--- src/rtl/const_time_mult_pkg.sv ---
`default_nettype none
// ============================================================================
//  Module   : const_time_mult_pkg
//  Purpose  : Shared definitions for the constant-time multiplier: the
//             control FSM state encoding and the iteration-counter width.
//  Contents : state_t    - FSM state type (IDLE, ITER, DONE)
//             cnt_width  - counter width needed to count 0..w-1
//  Revision : 1.0 - initial release
// ============================================================================
package const_time_mult_pkg;

  typedef enum logic [1:0] {
    IDLE = 2'd0,
    ITER = 2'd1,
    DONE = 2'd2
  } state_t;

  // Bits needed for a counter that runs 0..w-1 (never less than one bit).
  function automatic int cnt_width(input int w);
    return (w <= 2) ? 1 : $clog2(w);
  endfunction

endpackage : const_time_mult_pkg
`default_nettype wire

--- src/rtl/const_time_mult_dpath.sv ---
`default_nettype none
// ============================================================================
//  Module   : const_time_mult_dpath
//  Purpose  : Shift-add datapath for the constant-time multiplier. Holds the
//             operand registers and the 2*WIDTH+1 bit running sum. Every step
//             evaluates the adder; the current multiplier bit only steers a
//             mux, so timing and activity pattern are operand independent.
//  Ports    : clk, rst        - clock, asynchronous active-high reset
//             load            - capture operands, clear running sum
//             step            - perform one iteration (one multiplier bit)
//             last            - current step handles the multiplier MSB
//             a_in, b_in      - multiplier / multiplicand
//             is_signed       - two's-complement mode (CT_MULT_SIGNED_EN only)
//             sum_next        - low 2*WIDTH bits of the next running sum
//  Config   : CT_MULT_SIGNED_EN enables the signed mode.
//  Revision : 1.0 - initial release
// ============================================================================
module const_time_mult_dpath #(
  parameter int WIDTH = 8
) (
  input  logic               clk,
  input  logic               rst,
  input  logic               load,
  input  logic               step,
  input  logic               last,
  input  logic [WIDTH-1:0]   a_in,
  input  logic [WIDTH-1:0]   b_in,
`ifdef CT_MULT_SIGNED_EN
  input  logic               is_signed,
`endif
  output logic [2*WIDTH-1:0] sum_next
);

  logic [WIDTH-1:0]   a_sh;     // multiplier, shifted right each step
  logic [WIDTH-1:0]   b_reg;    // multiplicand
  logic [2*WIDTH:0]   acc;      // running sum, extra top bit holds the carry

  logic [WIDTH:0]     b_ext;
  logic               sub;
  logic               fill;
  logic [WIDTH:0]     addend;
  logic [WIDTH:0]     add_res;
  logic [WIDTH:0]     hi_sel;
  logic [2*WIDTH:0]   acc_nxt;

`ifdef CT_MULT_SIGNED_EN
  logic               sgn_mode;

  // The multiplier MSB carries weight -2^(WIDTH-1) in signed mode, so the
  // final step subtracts; the upper sum is a signed WIDTH+1 bit value and
  // shifts arithmetically.
  always_comb begin
    b_ext = {sgn_mode & b_reg[WIDTH-1], b_reg};
    sub   = sgn_mode & last;
  end
`else
  always_comb begin
    b_ext = {1'b0, b_reg};
    sub   = 1'b0;
  end
`endif

  // Adder/subtractor is always exercised; subtraction is add of the
  // one's complement plus one.
  always_comb begin
    addend  = b_ext ^ {(WIDTH+1){sub}};
    add_res = acc[2*WIDTH:WIDTH] + addend + {{WIDTH{1'b0}}, sub};
    hi_sel  = a_sh[0] ? add_res : acc[2*WIDTH:WIDTH];
`ifdef CT_MULT_SIGNED_EN
    fill    = sgn_mode & hi_sel[WIDTH];
`else
    fill    = 1'b0;
`endif
    acc_nxt  = {fill, hi_sel, acc[WIDTH-1:1]};
    sum_next = acc_nxt[2*WIDTH-1:0];
  end

  always_ff @(posedge clk or posedge rst) begin
    if (rst) begin
      a_sh     <= '0;
      b_reg    <= '0;
      acc      <= '0;
`ifdef CT_MULT_SIGNED_EN
      sgn_mode <= 1'b0;
`endif
    end else if (load) begin
      a_sh     <= a_in;
      b_reg    <= b_in;
      acc      <= '0;
`ifdef CT_MULT_SIGNED_EN
      sgn_mode <= is_signed;
`endif
    end else if (step) begin
      acc      <= acc_nxt;
      a_sh     <= a_sh >> 1;
    end
  end

endmodule : const_time_mult_dpath
`default_nettype wire

--- src/rtl/const_time_mult.sv ---
`default_nettype none
// ============================================================================
//  Module   : const_time_mult
//  Purpose  : Constant-time sequential multiplier. An accepted start runs
//             exactly WIDTH iteration cycles (one multiplier bit each, LSB
//             first) regardless of operand values, then presents the
//             2*WIDTH bit product with a one-cycle productDone pulse.
//  Ports    : clk          - clock, rising edge
//             rst          - asynchronous active-high reset
//             start        - begin a multiply (accepted when ready=1)
//             multiplier   - operand A
//             multiplicand - operand B
//             is_signed    - two's-complement mode (CT_MULT_SIGNED_EN only)
//             ready        - start will be accepted
//             busy         - iterating
//             product      - result register, held until the next result
//             productDone  - single-cycle result-valid pulse
//  Config   : define CT_MULT_SIGNED_EN to add the signed mode.
//  Revision : 1.0 - initial release
// ============================================================================
module const_time_mult
  import const_time_mult_pkg::*;
#(
  parameter int WIDTH = 8
) (
  input  logic               clk,
  input  logic               rst,
  input  logic               start,
  input  logic [WIDTH-1:0]   multiplier,
  input  logic [WIDTH-1:0]   multiplicand,
`ifdef CT_MULT_SIGNED_EN
  input  logic               is_signed,
`endif
  output logic               ready,
  output logic               busy,
  output logic [2*WIDTH-1:0] product,
  output logic               productDone
);

  localparam int CNT_W = cnt_width(WIDTH);
  localparam logic [CNT_W-1:0] CNT_LAST = CNT_W'(WIDTH-1);

  state_t               state;
  logic [CNT_W-1:0]     cnt;
  logic                 accept;
  logic                 last;
  logic [2*WIDTH-1:0]   sum_next;

  // ready is registered and is high exactly in IDLE and DONE.
  assign accept = ready & start;
  assign last   = (cnt == CNT_LAST);

  const_time_mult_dpath #(
    .WIDTH (WIDTH)
  ) u_dpath (
    .clk       (clk),
    .rst       (rst),
    .load      (accept),
    .step      (busy),
    .last      (last),
    .a_in      (multiplier),
    .b_in      (multiplicand),
`ifdef CT_MULT_SIGNED_EN
    .is_signed (is_signed),
`endif
    .sum_next  (sum_next)
  );

  always_ff @(posedge clk or posedge rst) begin
    if (rst) begin
      state       <= IDLE;
      cnt         <= '0;
      ready       <= 1'b1;
      busy        <= 1'b0;
      product     <= '0;
      productDone <= 1'b0;
    end else begin
      case (state)
        IDLE, DONE: begin
          productDone <= 1'b0;
          if (start) begin
            state <= ITER;
            cnt   <= '0;
            ready <= 1'b0;
            busy  <= 1'b1;
          end else begin
            state <= IDLE;
          end
        end
        ITER: begin
          // Cycle count depends only on the counter, never on operands.
          if (last) begin
            state       <= DONE;
            cnt         <= '0;
            product     <= sum_next;
            productDone <= 1'b1;
            ready       <= 1'b1;
            busy        <= 1'b0;
          end else begin
            cnt <= cnt + 1'b1;
          end
        end
        default: begin
          state       <= IDLE;
          cnt         <= '0;
          ready       <= 1'b1;
          busy        <= 1'b0;
          productDone <= 1'b0;
        end
      endcase
    end
  end

endmodule : const_time_mult
`default_nettype wire
--- config.mk ---
export PLATFORM = ihp-sg13g2
export DESIGN_NAME = const_time_mult
export DESIGN_NICKNAME = d
export VERILOG_FILES = /design/src/rtl/const_time_mult_pkg.sv /design/src/rtl/const_time_mult_dpath.sv /design/src/rtl/const_time_mult.sv
export SDC_FILE = /design/constraint.sdc
export NUM_CORES = 1
export LEC_CHECK = 0
export BUFFER_PORTS_ARGS = -buffer_cell sg13g2_buf_2
export CORE_ASPECT_RATIO = 1.4
export CORE_MARGIN = 18
export CORE_UTILIZATION = 52
export CTS_BUF_LIST = sg13g2_buf_8 sg13g2_buf_16
export DETAILED_ROUTE_END_ITERATION = 8
export GPL_TIMING_DRIVEN = 0
export PLACE_DENSITY = 0.77
export SLEW_MARGIN = 20
export SYNTH_ARGS = -nofsm -noshare
export SYNTH_HDL_FRONTEND = slang
export SYNTH_HIERARCHICAL = 1
export SYNTH_SLANG_ARGS = --single-unit
--- constraint.sdc ---
create_clock -name clk -period 1.2 [get_ports clk]
set_input_delay 0.18 -clock clk [delete_from_list [all_inputs] [get_ports clk]]
set_output_delay 0.18 -clock clk [all_outputs]
set_load 0.02 [all_outputs]
### Yosys cells after proc, flatten, opt, wreduce, memory -nomap -nowiden

Cells that the tools add are included.

| operators by class | value |
|---|---|
| $add $sub $neg | 2 |
| $mul | 0 |
| divide/modulo/power cells | 0 |
| $lt $le $gt $ge | 0 |
| equality and inequality tests | 5 |
| shifts and indexed selects | 0 |
| multiplexer cells | 18 |
| bitwise logic cells | 1 |
| reductions and logical operators | 5 |

Operators with widths:

| operator | count |
|---|---|
| $mux 17 | 2 |
| $mux 8 | 2 |
| $add 9x8->9 | 1 |
| $mux 9 | 1 |
| $mux 1 | 6 |
| $mux 3 | 2 |
| $pmux 3 s2 | 1 |
| $ne 2x2->1 const B | 2 |
| $pmux 1 s2 | 2 |
| $pmux 2 s2 | 1 |
| $reduce_and 2->1 | 2 |
| $add 3x1->3 const B | 1 |
| $eq 3x3->1 const B | 1 |
| $eq 2x1->1 const B | 1 |
| $eq 2x2->1 const B | 1 |
| $logic_not 2->1 | 1 |
| $mux 2 | 1 |
| $reduce_bool 2->1 | 1 |
| $reduce_or 2->1 | 1 |
| $and 1x1->1 | 1 |

| storage, ports and cells | value |
|---|---|
| register bits | 57 |
| latch bits | 0 |
| memory bits (writable) | 0 |
| memory bits (read-only) | 0 |
| input port bits | 19 |
| output and inout port bits | 19 |
| logic and storage cells | 40 |
| memories | 0 |

### Depth between registers and ports, before layout

Gate-level depths: netlist of run 1.

| logic depth | value |
|---|---|
| word-level depth | 4 |
| mapped depth | 8 |
| depth with buffers taken out | 7 |

### Cells and area by module

The synthesis of run 1 kept the hierarchy.

By module, submodules not included:

| module | instances | cells an instance | area each (µm²) | seq. area each (µm²) |
|---|---|---|---|---|
| const_time_mult_dpath | 1 | 226 | 3349.2 | 1518.7 |
| const_time_mult | 1 | 67 | 1700.1 | 1126.7 |

### Worst setup path before layout of run 1

Ideal clock, no wire load.

| timing path | value |
|---|---|
| path type | register to register |
| from | reg u_dpath.acc[8] |
| to | reg product[12] |
| library setup time | 0.123 ns |
| arrival time | 1.150 ns |
| required time | 1.077 ns |
| setup slack | -0.073 ns |
| stages on the path, launching flop included | 9 |
| path buffers | 1 |
| period minus slack after synthesis | 1.273 ns |
| cell sequence | dfrbpq_1 > a22oi_1 > or2_2 > a221oi_1 > buf_4 > mux2_1 > xor2_1 > inv_1 > mux2_2 |

| on the way | value |
|---|---|
| longest elaborated chain between the ends | 2 |

RTL lines:

| item | line | source |
|---|---|---|
| start, declared | const_time_mult_dpath.sv:36 | `logic [2*WIDTH:0] acc;` |
| start signal, assigned | const_time_mult_dpath.sv:94 | `acc <= acc_nxt;` |
| $add 9x8->9 | const_time_mult_dpath.sv:67 | `add_res = acc[2*WIDTH:WIDTH] + addend + {{WIDTH{1'b0}}, sub};` |
| $mux 9 | const_time_mult_dpath.sv:68 | `hi_sel = a_sh[0] ? add_res : acc[2*WIDTH:WIDTH];` |
| via sum_next[12] | const_time_mult.sv:47 | `logic [2*WIDTH-1:0] sum_next;` |
| end signal, assigned | const_time_mult.sv:95 | `product <= sum_next;` |
| end, declared | const_time_mult.sv:36 | `output logic [2*WIDTH-1:0] product,` |

The timed path passes the listed nets, and every way through them passes these cells.
A chain may end at the register's enable or synchronous reset.

### Worst setup path in the final report of run 1

| timing path | value |
|---|---|
| from | reg u_dpath.acc[9] |
| to | reg product[12] |

Same word-level chain as after synthesis.

==> impl_metrics.csv, run 1 <==
group,metric,value,unit
placement,dp_hpwl,6877,um
worst_setup_path,end_kind,"register",
synthesis,yosysWarningCount,4,
clock_tree,cts_sinks,54,
timing,max_freq,680.7,MHz
drt,wire_per_inst,24.09,um
cells_and_area,final_area,6018,um^2
clock_tree,clock_path_buffers,2,
clock_tree,root_buffer,"buf_8",
drt,vias,2360,
clock_tree,hold_buffers,0,
timing,fanout_violations,0,
cells_and_area,largest_register,"product",
synthesis,synth_fp_nets,311,
cells_and_area,seq_area,2660,um^2
grt,grt_usage,7.248,%
drt,drc,0,
power_and_ir_drop,vdd_drop_max,12.95,mV
power_and_ir_drop,power_leakage,248.5,nW
floorplanning,die_area,18190,um^2
floorplanning,core-area,9362,um^2
floorplanning,die_x,119.2,um
timing,setup_viol,9,
timing,max_slew_margin,88.20,%
timing,post-route-period-util,122.4,%
status,outcome,"finished, violations left",
floorplanning,rows,30,
placement,routabilityCongestion,0.4814,
clock_tree,cts_tree,"built",
drt,drt_iter0_markers,196,
floorplanning,taps,0,
grt,antenna_found_initial,0,
power_and_ir_drop,powerDensity,1171,nW/um^2
timing,post-route-min-period,1.469,ns
placement,placedCellCount,350,
worst_setup_path,crit_path_max_fanout,6,
placement,place_area,5539,um^2
cells_and_area,area_growth,19.32,%
cells_and_area,num-fill-cells,461,
drt,drtPass1Iterations,4,
grt,grt_pass1_wl,14640,um
cells_and_area,largest_reg_flops,16,
grt,grt.overflow.total,0,
worst_setup_path,worst_ep_required_time,1.26,ns
status,violations,"negative setup slack",
cells_and_area,nNetsFinal,399,
synthesis,synthCells,292,
placement,port_buffers,37,
timing,finClkSkew,0.006403,ns
cells_and_area,drive_above_1_share,22.60,%
cells_and_area,biggestRegsByFlops,"product: 16 flops, u_dpath/acc: 15 flops",
clock_tree,clkTransAtPathRegs,0.03,ns
drt,postRouteWirelength,9276,um
job,max-cap-violations,0,
drt,ant_nets,0,
synthesis,synth.avg_cell_area,17.27,um^2
synthesis,netlist_area,5044,um^2
drt,vias_per_cell,6.130,
floorplanning,start_util,53.88,%
timing,worstMarginPinSlew,0.2958,ns
worst_setup_path,critical_path_class,"register to register",
clock_tree,cts_buffers,9,
clock_tree,insertion_delay,0.18,ns
grt,grt_max_degree,9,
cells_and_area,fin_cells,385,
floorplanning,ios,38,
worst_setup_path,worstSetupStartpointType,"register",
grt,grt_pass1_vias,2257,
timing,setup_ws,-0.2691,ns
worst_setup_path,cp_data_arrival_time,1.53,ns
cells_and_area,diodes,0,
timing,drv_slew,0,
timing,hold_viol,0,
timing,rsz0062_at_grt,"true",
cells_and_area,utilization,64.28,%
cells_and_area,multi_input_area,2175,um^2
floorplanning,die_h,152.5,um
clock_tree,htree_levels,3,
min_path,min_path_type,"primary input to register",
[what timing repair did]
item,4_1_cts,5_1_grt
pin swaps,10,8
cloned,0,0
gates resized for setup,19,10
setup buffers,22,6
setup endpoints to repair,33,32
[worst max-delay path, cell delays in order, from the launching register on]
cell	delay, ns
dfrbpq_2	0.21
a22oi_1	0.09
or2_2	0.15
a221oi_1	0.19
buf_4	0.16
buf_8	0.08
mux2_1	0.16
xor2_1	0.13
inv_1	0.06
mux2_2	0.13
[power breakdown]
| group | internal, W | switching [W] | total [W] |
|---|---|---|---|
| clock network | 0.000570 | 0.000445 | 0.00101 |
| registers | 0.00335 | 0.000336 | 0.00368 |
| logic | 0.00113 | 0.00122 | 0.00235 |
| total | 0.00505 | 0.00200 | 0.00705 |
[layout by cell type, fill, tap and decap left out, drive strengths merged, types with 5 or more instances in the layout]
cell type	instances
nor3	5
xor2	5
o21ai	25
nor2	16
inv	23
nand2	37
xnor2	8
and2	12
nand3	10
dfrbpq	54
mux2	26
a21oi	25
buf	106
a22oi	5
[through the flow]
step | total power, W | TNS [ns] | hold WS, ns | worst slack [ns]
6_report | 0.007050 | -1.774 | 0.1613 | -0.2691
5_1_grt | 0.007456 | -2.405 | 0.1494 | -0.3352
4_1_cts | 0.007010 | -1.428 | 0.1539 | -0.2358
3_5_place_dp | 0.005834 | -9.562 | 0.2987 | -0.4245
3_3_place_gp | 0.005665 | -4.441 | 0.2946 | -0.2225
2_1_floorplan | 0.005156 | -0.06981 | 0.2794 | -0.05327
[routing by layer]
layer   share of wire (%)  wire, um  track usage, %  vias up
Metal4                6.6       612               0        0
Metal5                  0         0               0        -
Metal1                  -         -               -     1217
Metal2                 53      4946           20.24     1042
Metal3                 40      3717           9.887      101
[area by class of cell]
class	instances	share of cell area (%)
sequential	54	44.20
multi-input combinational	202	36.15
timing repair buffer	77	11.09
clock buffer	9	3.527
buffer	20	2.924
inverter	16	1.477
clock inverter	7	0.6331
[worst paths after layout]
path	start	to	slack, ns	depth (start not counted)
max in group asynchronous	rst	u_dpath/a_sh[4]	0.21	5
max	u_dpath/acc[9]	product[12]	-0.27	9
max reg2reg	u_dpath/acc[9]	product[12]	-0.27	9
min in group asynchronous	rst	product[2]	0.34	3
min	multiplier[5]	u_dpath/a_sh[5]	0.16	3
min reg2reg	u_dpath/acc[7]	u_dpath/acc[6]	0.30	2
(Power assumes the default switching activity.)
==> run 2: changes to the inputs <==
- CTS_BUF_LIST: sg13g2_buf_8 sg13g2_buf_16 -> sg13g2_buf_16
- SETUP_SLACK_MARGIN: default -> 0.5
==> run 2 against run 1 <==
Net effect: clock-buffer cell count did not move; the run still ends with negative setup slack unresolved; design area rose by 32%; worst setup slack got worse by 0.10 ns; cell count rose by 10%; clock power rose by 65%; highest routed layer unchanged; critical path depth rose by 2; non-clock buffer count rose by 39; total power rose by 40%; global-route usage rose by 1.9 points; core utilization rose by 20 points; largest power group is now combinational logic; maximum frequency fell by 6.4%; via count rose by 21%.
==> impl_metrics.csv, run 2 (synthesis gave the netlist of run 1 again) <==
group,metric,value,unit
worst_setup_path,critical_path_class,"register to register",
timing,max_slew_margin,89.84,%
drt,drtPass1Iterations,4,
worst_setup_path,worst_ep_required_time,1.24,ns
job,max-cap-violations,0,
grt,grt_usage,9.129,%
cells_and_area,final_common_cell,"buf_2",
worst_setup_path,end_kind,"register",
clock_tree,cts_sinks,54,
floorplanning,taps,0,
status,outcome,"finished, violations left",
drt,postRouteWirelength,13900,um
worst_setup_path,cpPeakStageDelay,0.22,ns
power_and_ir_drop,combPwrFrac,45.0,%
clock_tree,htree_levels,3,
worst_setup_path,slowest_stage,"dfrbpq_2",
timing,setup_viol,12,
floorplanning,ios,38,
power_and_ir_drop,p_int,0.007011,W
power_and_ir_drop,vdd_drop_max,7.511,mV
drt,wire_per_inst,32.79,um
power_and_ir_drop,pwr-share-clk,17.0,%
status,violations,"negative setup slack",
timing,post-route-period-util,130.7,%
clock_tree,root_buffer,"buf_16",
timing,hold_viol,0,
cells_and_area,num-fill-cells,278,
cells_and_area,diodes,0,
timing,fanout_violations,0,
worst_setup_path,path_buf_inv,4,
drt,ant_nets,0,
clock_tree,clkTransAtPathRegs,0.03,ns
placement,dp_hpwl,6880,um
floorplanning,rows,30,
power_and_ir_drop,power_leakage,193.1,nW
timing,worstMarginPinSlew,0.2547,ns
timing,drv_slew,0,
cells_and_area,drive_above_1_share,43.40,%
drt,vias_per_cell,6.710,
worst_setup_path,path_common_cell,"buf_8",
worst_setup_path,cp_data_arrival_time,1.61,ns
worst_setup_path,crit_path_max_fanout,6,
clock_tree,cts_buffers,9,
floorplanning,die_x,119.2,um
drt,vias,2845,
timing,finClkSkew,0.004564,ns
cells_and_area,biggestRegsByFlops,"product: 16 flops, u_dpath/acc: 15 flops",
drt,drt_iter0_markers,299,
worst_setup_path,worstSetupStartpointType,"register",
cells_and_area,largest_reg_flops,16,
placement,port_buffers,37,
timing,max_freq,637.4,MHz
power_and_ir_drop,switching_power,0.002835,W
floorplanning,core-area,9362,um^2
cells_and_area,final_area,7936,um^2
placement,place_area,5688,um^2
drt,drc,0,
clock_tree,clock_path_buffers,2,
worst_setup_path,crit_family,"buffers and inverters",
placement,dp_slack,-0.3865,ns
power_and_ir_drop,powerDensity,1241,nW/um^2
timing,setup_ws,-0.3690,ns
clock_tree,insertion_delay,0.17,ns
grt,grt_pass1_vias,2658,
clock_tree,cts_tree,"built",
worst_setup_path,crit_chain,"nand2_1 > and2_1 > a221oi_1 > buf_4 > buf_8 > buf_2 > buf_8 > nand2_2 > nand3_1 > xor2_1 > mux2_1",
cells_and_area,nNetsFinal,438,
min_path,min_path_type,"primary input to register",
timing,whs,0.1767,ns
power_and_ir_drop,p_sw_share,28.79,%
timing,rsz0062_at_grt,"true",
floorplanning,die_h,152.5,um
floorplanning,die_area,18190,um^2
cells_and_area,area_growth,57.34,%
timing,post-route-min-period,1.569,ns
grt,grt_max_degree,9,
grt,grt_pass1_wl,18300,um
power_and_ir_drop,p_seq_share,38.0,%
grt,antenna_found_initial,0,
placement,routabilityCongestion,0.4833,
grt,grt.overflow.total,0,
cells_and_area,largest_register,"product",
floorplanning,start_util,53.88,%
cells_and_area,final_cell_mix,"50 x buf_2, 43 x buf_1, 38 x dfrbpq_1, 34 x buf_16, 25 x o21ai_1",
==> run 2: changes by cell type in the layout (fill, tap and decap cells not counted), sizes merged <==
| cell | previous run | this run |
|---|---|---|
| buf | 106 | 145 |
==> run 2: tightest hold or removal path: cells and delay by family <==
kind / cells / cell delay, ns
AO/OA/AOI/OAI: 1 / 0.04
buffers and inverters: 1 / 0.06
AND/OR/NAND/NOR: 1 / 0.03
==> run 2: cell type report <==
cell class                 count  area [um^2]  share of cell area, %
sequential                    54         2674                  33.70
multi-input combinational    202         2368                  29.84
timing repair buffer         116         1882                  23.71
buffer                        20        433.6                  5.464
clock buffer                   9        408.2                  5.144
inverter                      16        132.5                  1.669
clock inverter                 7        38.10                 0.4801
==> run 2: final timing paths <==
| path | slack [ns] | depth (start not counted) | start | endpoint |
|---|---|---|---|---|
| worst max-delay path | -0.37 | 11 | u_dpath/b_reg[2] | product[14] |
| worst min-delay path | 0.18 | 3 | multiplicand[3] | u_dpath/b_reg[3] |
| min in group asynchronous | 0.43 | 3 | rst | u_dpath/acc[14] |
| max in group asynchronous | 0.53 | 4 | rst | u_dpath/b_reg[3] |
| worst min register to register | 0.30 | 2 | u_dpath/acc[4] | u_dpath/acc[3] |
| worst max register to register | -0.37 | 11 | u_dpath/b_reg[2] | product[14] |
==> run 2: power by group through the flow <==
stage,clock network [W],registers [W],logic (W)
floorplan,0,0.00377,0.00152
detailed placement,0,0.00374,0.00221
finish,0.00167,0.00375,0.00443
global route,0.00174,0.00379,0.00468
global placement,0,0.00372,0.00207
CTS,0.00166,0.00371,0.00369
==> run 2: per-layer routing <==
layer / GRT usage, % / wire length (um)
Metal3: 11.79 / 4963
Metal2: 25.17 / 7754
Metal4: 1.168 / 1186
Metal5: 0 / 0
==> run 2: timing repair <==
action | CTS | global route
hold buffers | 0 | 0
pin swaps | 24 | 19
gates resized for setup | 132 | 42
setup buffers | 37 | 21
endpoints found under the setup margin | 75 | 56
==> run 2: metrics by stage <==
| stage | utilization (%) | std cells | TNS [ns] | power, W |
|---|---|---|---|---|
| 6_report | 84.77 | 424 | -3.179 | 0.009846 |
| 5_1_grt | 84.77 | 424 | -4.020 | 0.01021 |
| 4_1_cts | 80.00 | 403 | -1.483 | 0.009052 |
| 3_5_place_dp | 60.76 | 350 | -5.278 | 0.005946 |
| 3_3_place_gp | 59.13 | 329 | -0.8954 | 0.005788 |
| 2_1_floorplan | - | 292 | -0.06894 | 0.005283 |
==> run 3: changes to the inputs <==
- REMOVE_ABC_BUFFERS: default -> 1
==> run 3 against run 2 <==
Net effect: the flow still finishes with violations (negative setup slack); core utilization is 2.9 points lower; clock power is 3% lower; worst setup slack better by 0.12 ns; register-to-register slack better by 0.12 ns; wire length is 9.9% lower; design area is 3.4% lower; total power is 4.9% lower; global-route usage is 0.78 points lower; non-clock buffer count is 9 higher; combinational power is 9.9% lower; clock-buffer cell count stayed put; largest cell class unchanged; largest power group unchanged; highest routed layer unchanged.
==> impl_metrics.csv, run 3 (synthesis gave the netlist of run 1 again) <==
group,metric,value,unit
timing,setup_viol,14,
placement,dp_slack,-0.3848,ns
cells_and_area,final_area,7666,um^2
drt,wire_per_inst,29.26,um
worst_setup_path,slowest_stage,"a221oi_1",
clock_tree,cts_tree,"built",
worst_setup_path,crit_chain,"a22oi_1 > or2_2 > a221oi_1 > buf_2 > buf_1 > a22oi_1 > o21ai_1 > xor2_1 > mux2_1",
drt,postRouteWirelength,12520,um
worst_setup_path,path_common_cell,"a22oi_1",
worst_setup_path,cpPeakStageDelay,0.23,ns
cells_and_area,biggestRegsByFlops,"product: 16 flops, u_dpath/acc: 15 flops",
clock_tree,htree_levels,3,
job,max-cap-violations,0,
timing,worstMarginPinSlew,0.2268,ns
grt,grt_max_degree,9,
timing,max_freq,691.5,MHz
timing,rsz0062_at_grt,"true",
worst_setup_path,worstSetupStartpointType,"register",
cells_and_area,final_cell_mix,"58 x buf_1, 52 x buf_2, 40 x dfrbpq_1, 27 x buf_16, 25 x o21ai_1",
clock_tree,insertion_delay,0.16,ns
timing,post-route-min-period,1.446,ns
drt,vias,2655,
clock_tree,clkTransAtPathRegs,0.02,ns
grt,grt_usage,8.345,%
timing,whs,0.1765,ns
clock_tree,clock_path_buffers,2,
worst_setup_path,end_kind,"register",
worst_setup_path,worst_ep_required_time,1.24,ns
timing,finClkSkew,0.004612,ns
timing,setup_ws,-0.2462,ns
floorplanning,core-area,9362,um^2
worst_setup_path,crit_path_max_fanout,5,
placement,dp_hpwl,6725,um
cells_and_area,drive_above_1_share,40.42,%
drt,drc,0,
timing,drv_slew,0,
drt,ant_nets,0,
worst_setup_path,critical_path_class,"register to register",
timing,hold_viol,0,
power_and_ir_drop,switching_power,0.002660,W
timing,fanout_violations,0,
power_and_ir_drop,pwr-share-clk,17.3,%
power_and_ir_drop,combPwrFrac,42.6,%
cells_and_area,largest_register,"product",
worst_setup_path,cp_data_arrival_time,1.49,ns
power_and_ir_drop,power_leakage,198.5,nW
cells_and_area,final_common_cell,"buf_1",
status,outcome,"finished, violations left",
power_and_ir_drop,powerDensity,1222,nW/um^2
drt,wl_metal4,696,um
worst_setup_path,path_buf_inv,2,
grt,grt_pass1_wl,16670,um
drt,drt_iter0_markers,236,
power_and_ir_drop,vdd_drop_max,8.020,mV
cells_and_area,largest_reg_flops,16,
clock_tree,cts_buffers,9,
floorplanning,ios,38,
clock_tree,root_buffer,"buf_16",
cells_and_area,nNetsFinal,447,
status,violations,"negative setup slack",
drt,route.metal3.wl,4578,um
drt,vias_per_cell,6.203,
placement,port_buffers,37,
cells_and_area,diodes,0,
placement,routabilityCongestion,0.4758,
floorplanning,die_area,18190,um^2
floorplanning,rows,30,
drt,metal2_length,7247,um
floorplanning,die_x,119.2,um
grt,antenna_found_initial,0,
power_and_ir_drop,p_sw_share,28.39,%
timing,max_slew_margin,90.96,%
cells_and_area,area_growth,51.98,%
min_path,min_path_type,"primary input to register",
clock_tree,cts_sinks,54,
worst_setup_path,crit_family,"compound AO/OA/AOI/OAI gates",
timing,post-route-period-util,120.5,%
placement,place_area,5414,um^2
floorplanning,start_util,53.88,%
drt,drtPass1Iterations,4,
floorplanning,die_h,152.5,um
grt,grt_pass1_vias,2394,
power_and_ir_drop,p_seq_share,40.0,%
floorplanning,taps,0,
power_and_ir_drop,p_int,0.006708,W
grt,grt.overflow.total,0,
## run 3: cell count changes in the layout (fill, tap and decap cells not counted), sizes merged
cell / change
buf: +9
inv: -5
## run 3: tightest hold or removal path, stage by stage
cell and delay (ns):
buf_2 0.06, nand2_2 0.03, o21ai_1 0.03
## run 3: final timing paths
kind | startpoint | to | slack, ns | depth (start not counted)
setup / recovery | u_dpath/b_reg[0] | product[13] | -0.25 | 9
hold / removal | multiplier[3] | u_dpath/a_sh[3] | 0.18 | 3
setup reg to reg | u_dpath/b_reg[0] | product[13] | -0.25 | 9
hold reg to reg | u_dpath/acc[1] | u_dpath/acc[1] | 0.31 | 2
max in group asynchronous | rst | u_dpath/a_sh[0] | 0.55 | 4
min in group asynchronous | rst | u_dpath/acc[8] | 0.35 | 3
## run 3: metrics by stage
step	utilization (%)	cells	TNS, ns	total power [W]
after detailed placement	57.83	337	-4.823	0.005763
after CTS	75.06	381	-1.283	0.008528
after global placement	55.66	309	-27.29	0.005564
final	81.88	428	-2.496	0.009368
after floorplan	-	272	-8.642	0.005067
after global routing	81.88	428	-3.835	0.009769
## run 3: layout make-up
class / count / area, um^2
Multi-Input combinational cell: 202 / 2362
Fill cell: 300 / 1696
Clock buffer: 9 / 408.2
Sequential cell: 54 / 2671
Timing Repair Buffer: 145 / 2092
Inverter: 16 / 121.6
Clock inverter: 2 / 10.89
## run 3: repair_timing
item                                   4_1_cts  5_1_grt
hold buffers                                 0        0
resized for setup                          133       47
setup buffers                               33       47
endpoints found under the hold margin        0        0
setup endpoints to repair                   77       55
pin swaps                                   28       29
## run 3: power by group through the flow
stage | Combinational, W | Sequential, W | Clock [W]
final | 0.00399 | 0.00375 | 0.00162
after detailed placement | 0.00208 | 0.00369 | 0
after floorplan | 0.00127 | 0.00379 | 0
after global routing | 0.00426 | 0.00381 | 0.00171
after global placement | 0.00178 | 0.00378 | 0
after CTS | 0.00321 | 0.00370 | 0.00162
## run 3: layer usage
metal / part of all wire [%] / vias up / GRT usage [%]
Metal5: 0 / - / 0
Metal4: 5.6 / 0 / 0
Metal3: 37 / 97 / 10.84
Metal2: 58 / 1248 / 24.00
Metal1: - / 1310 / -
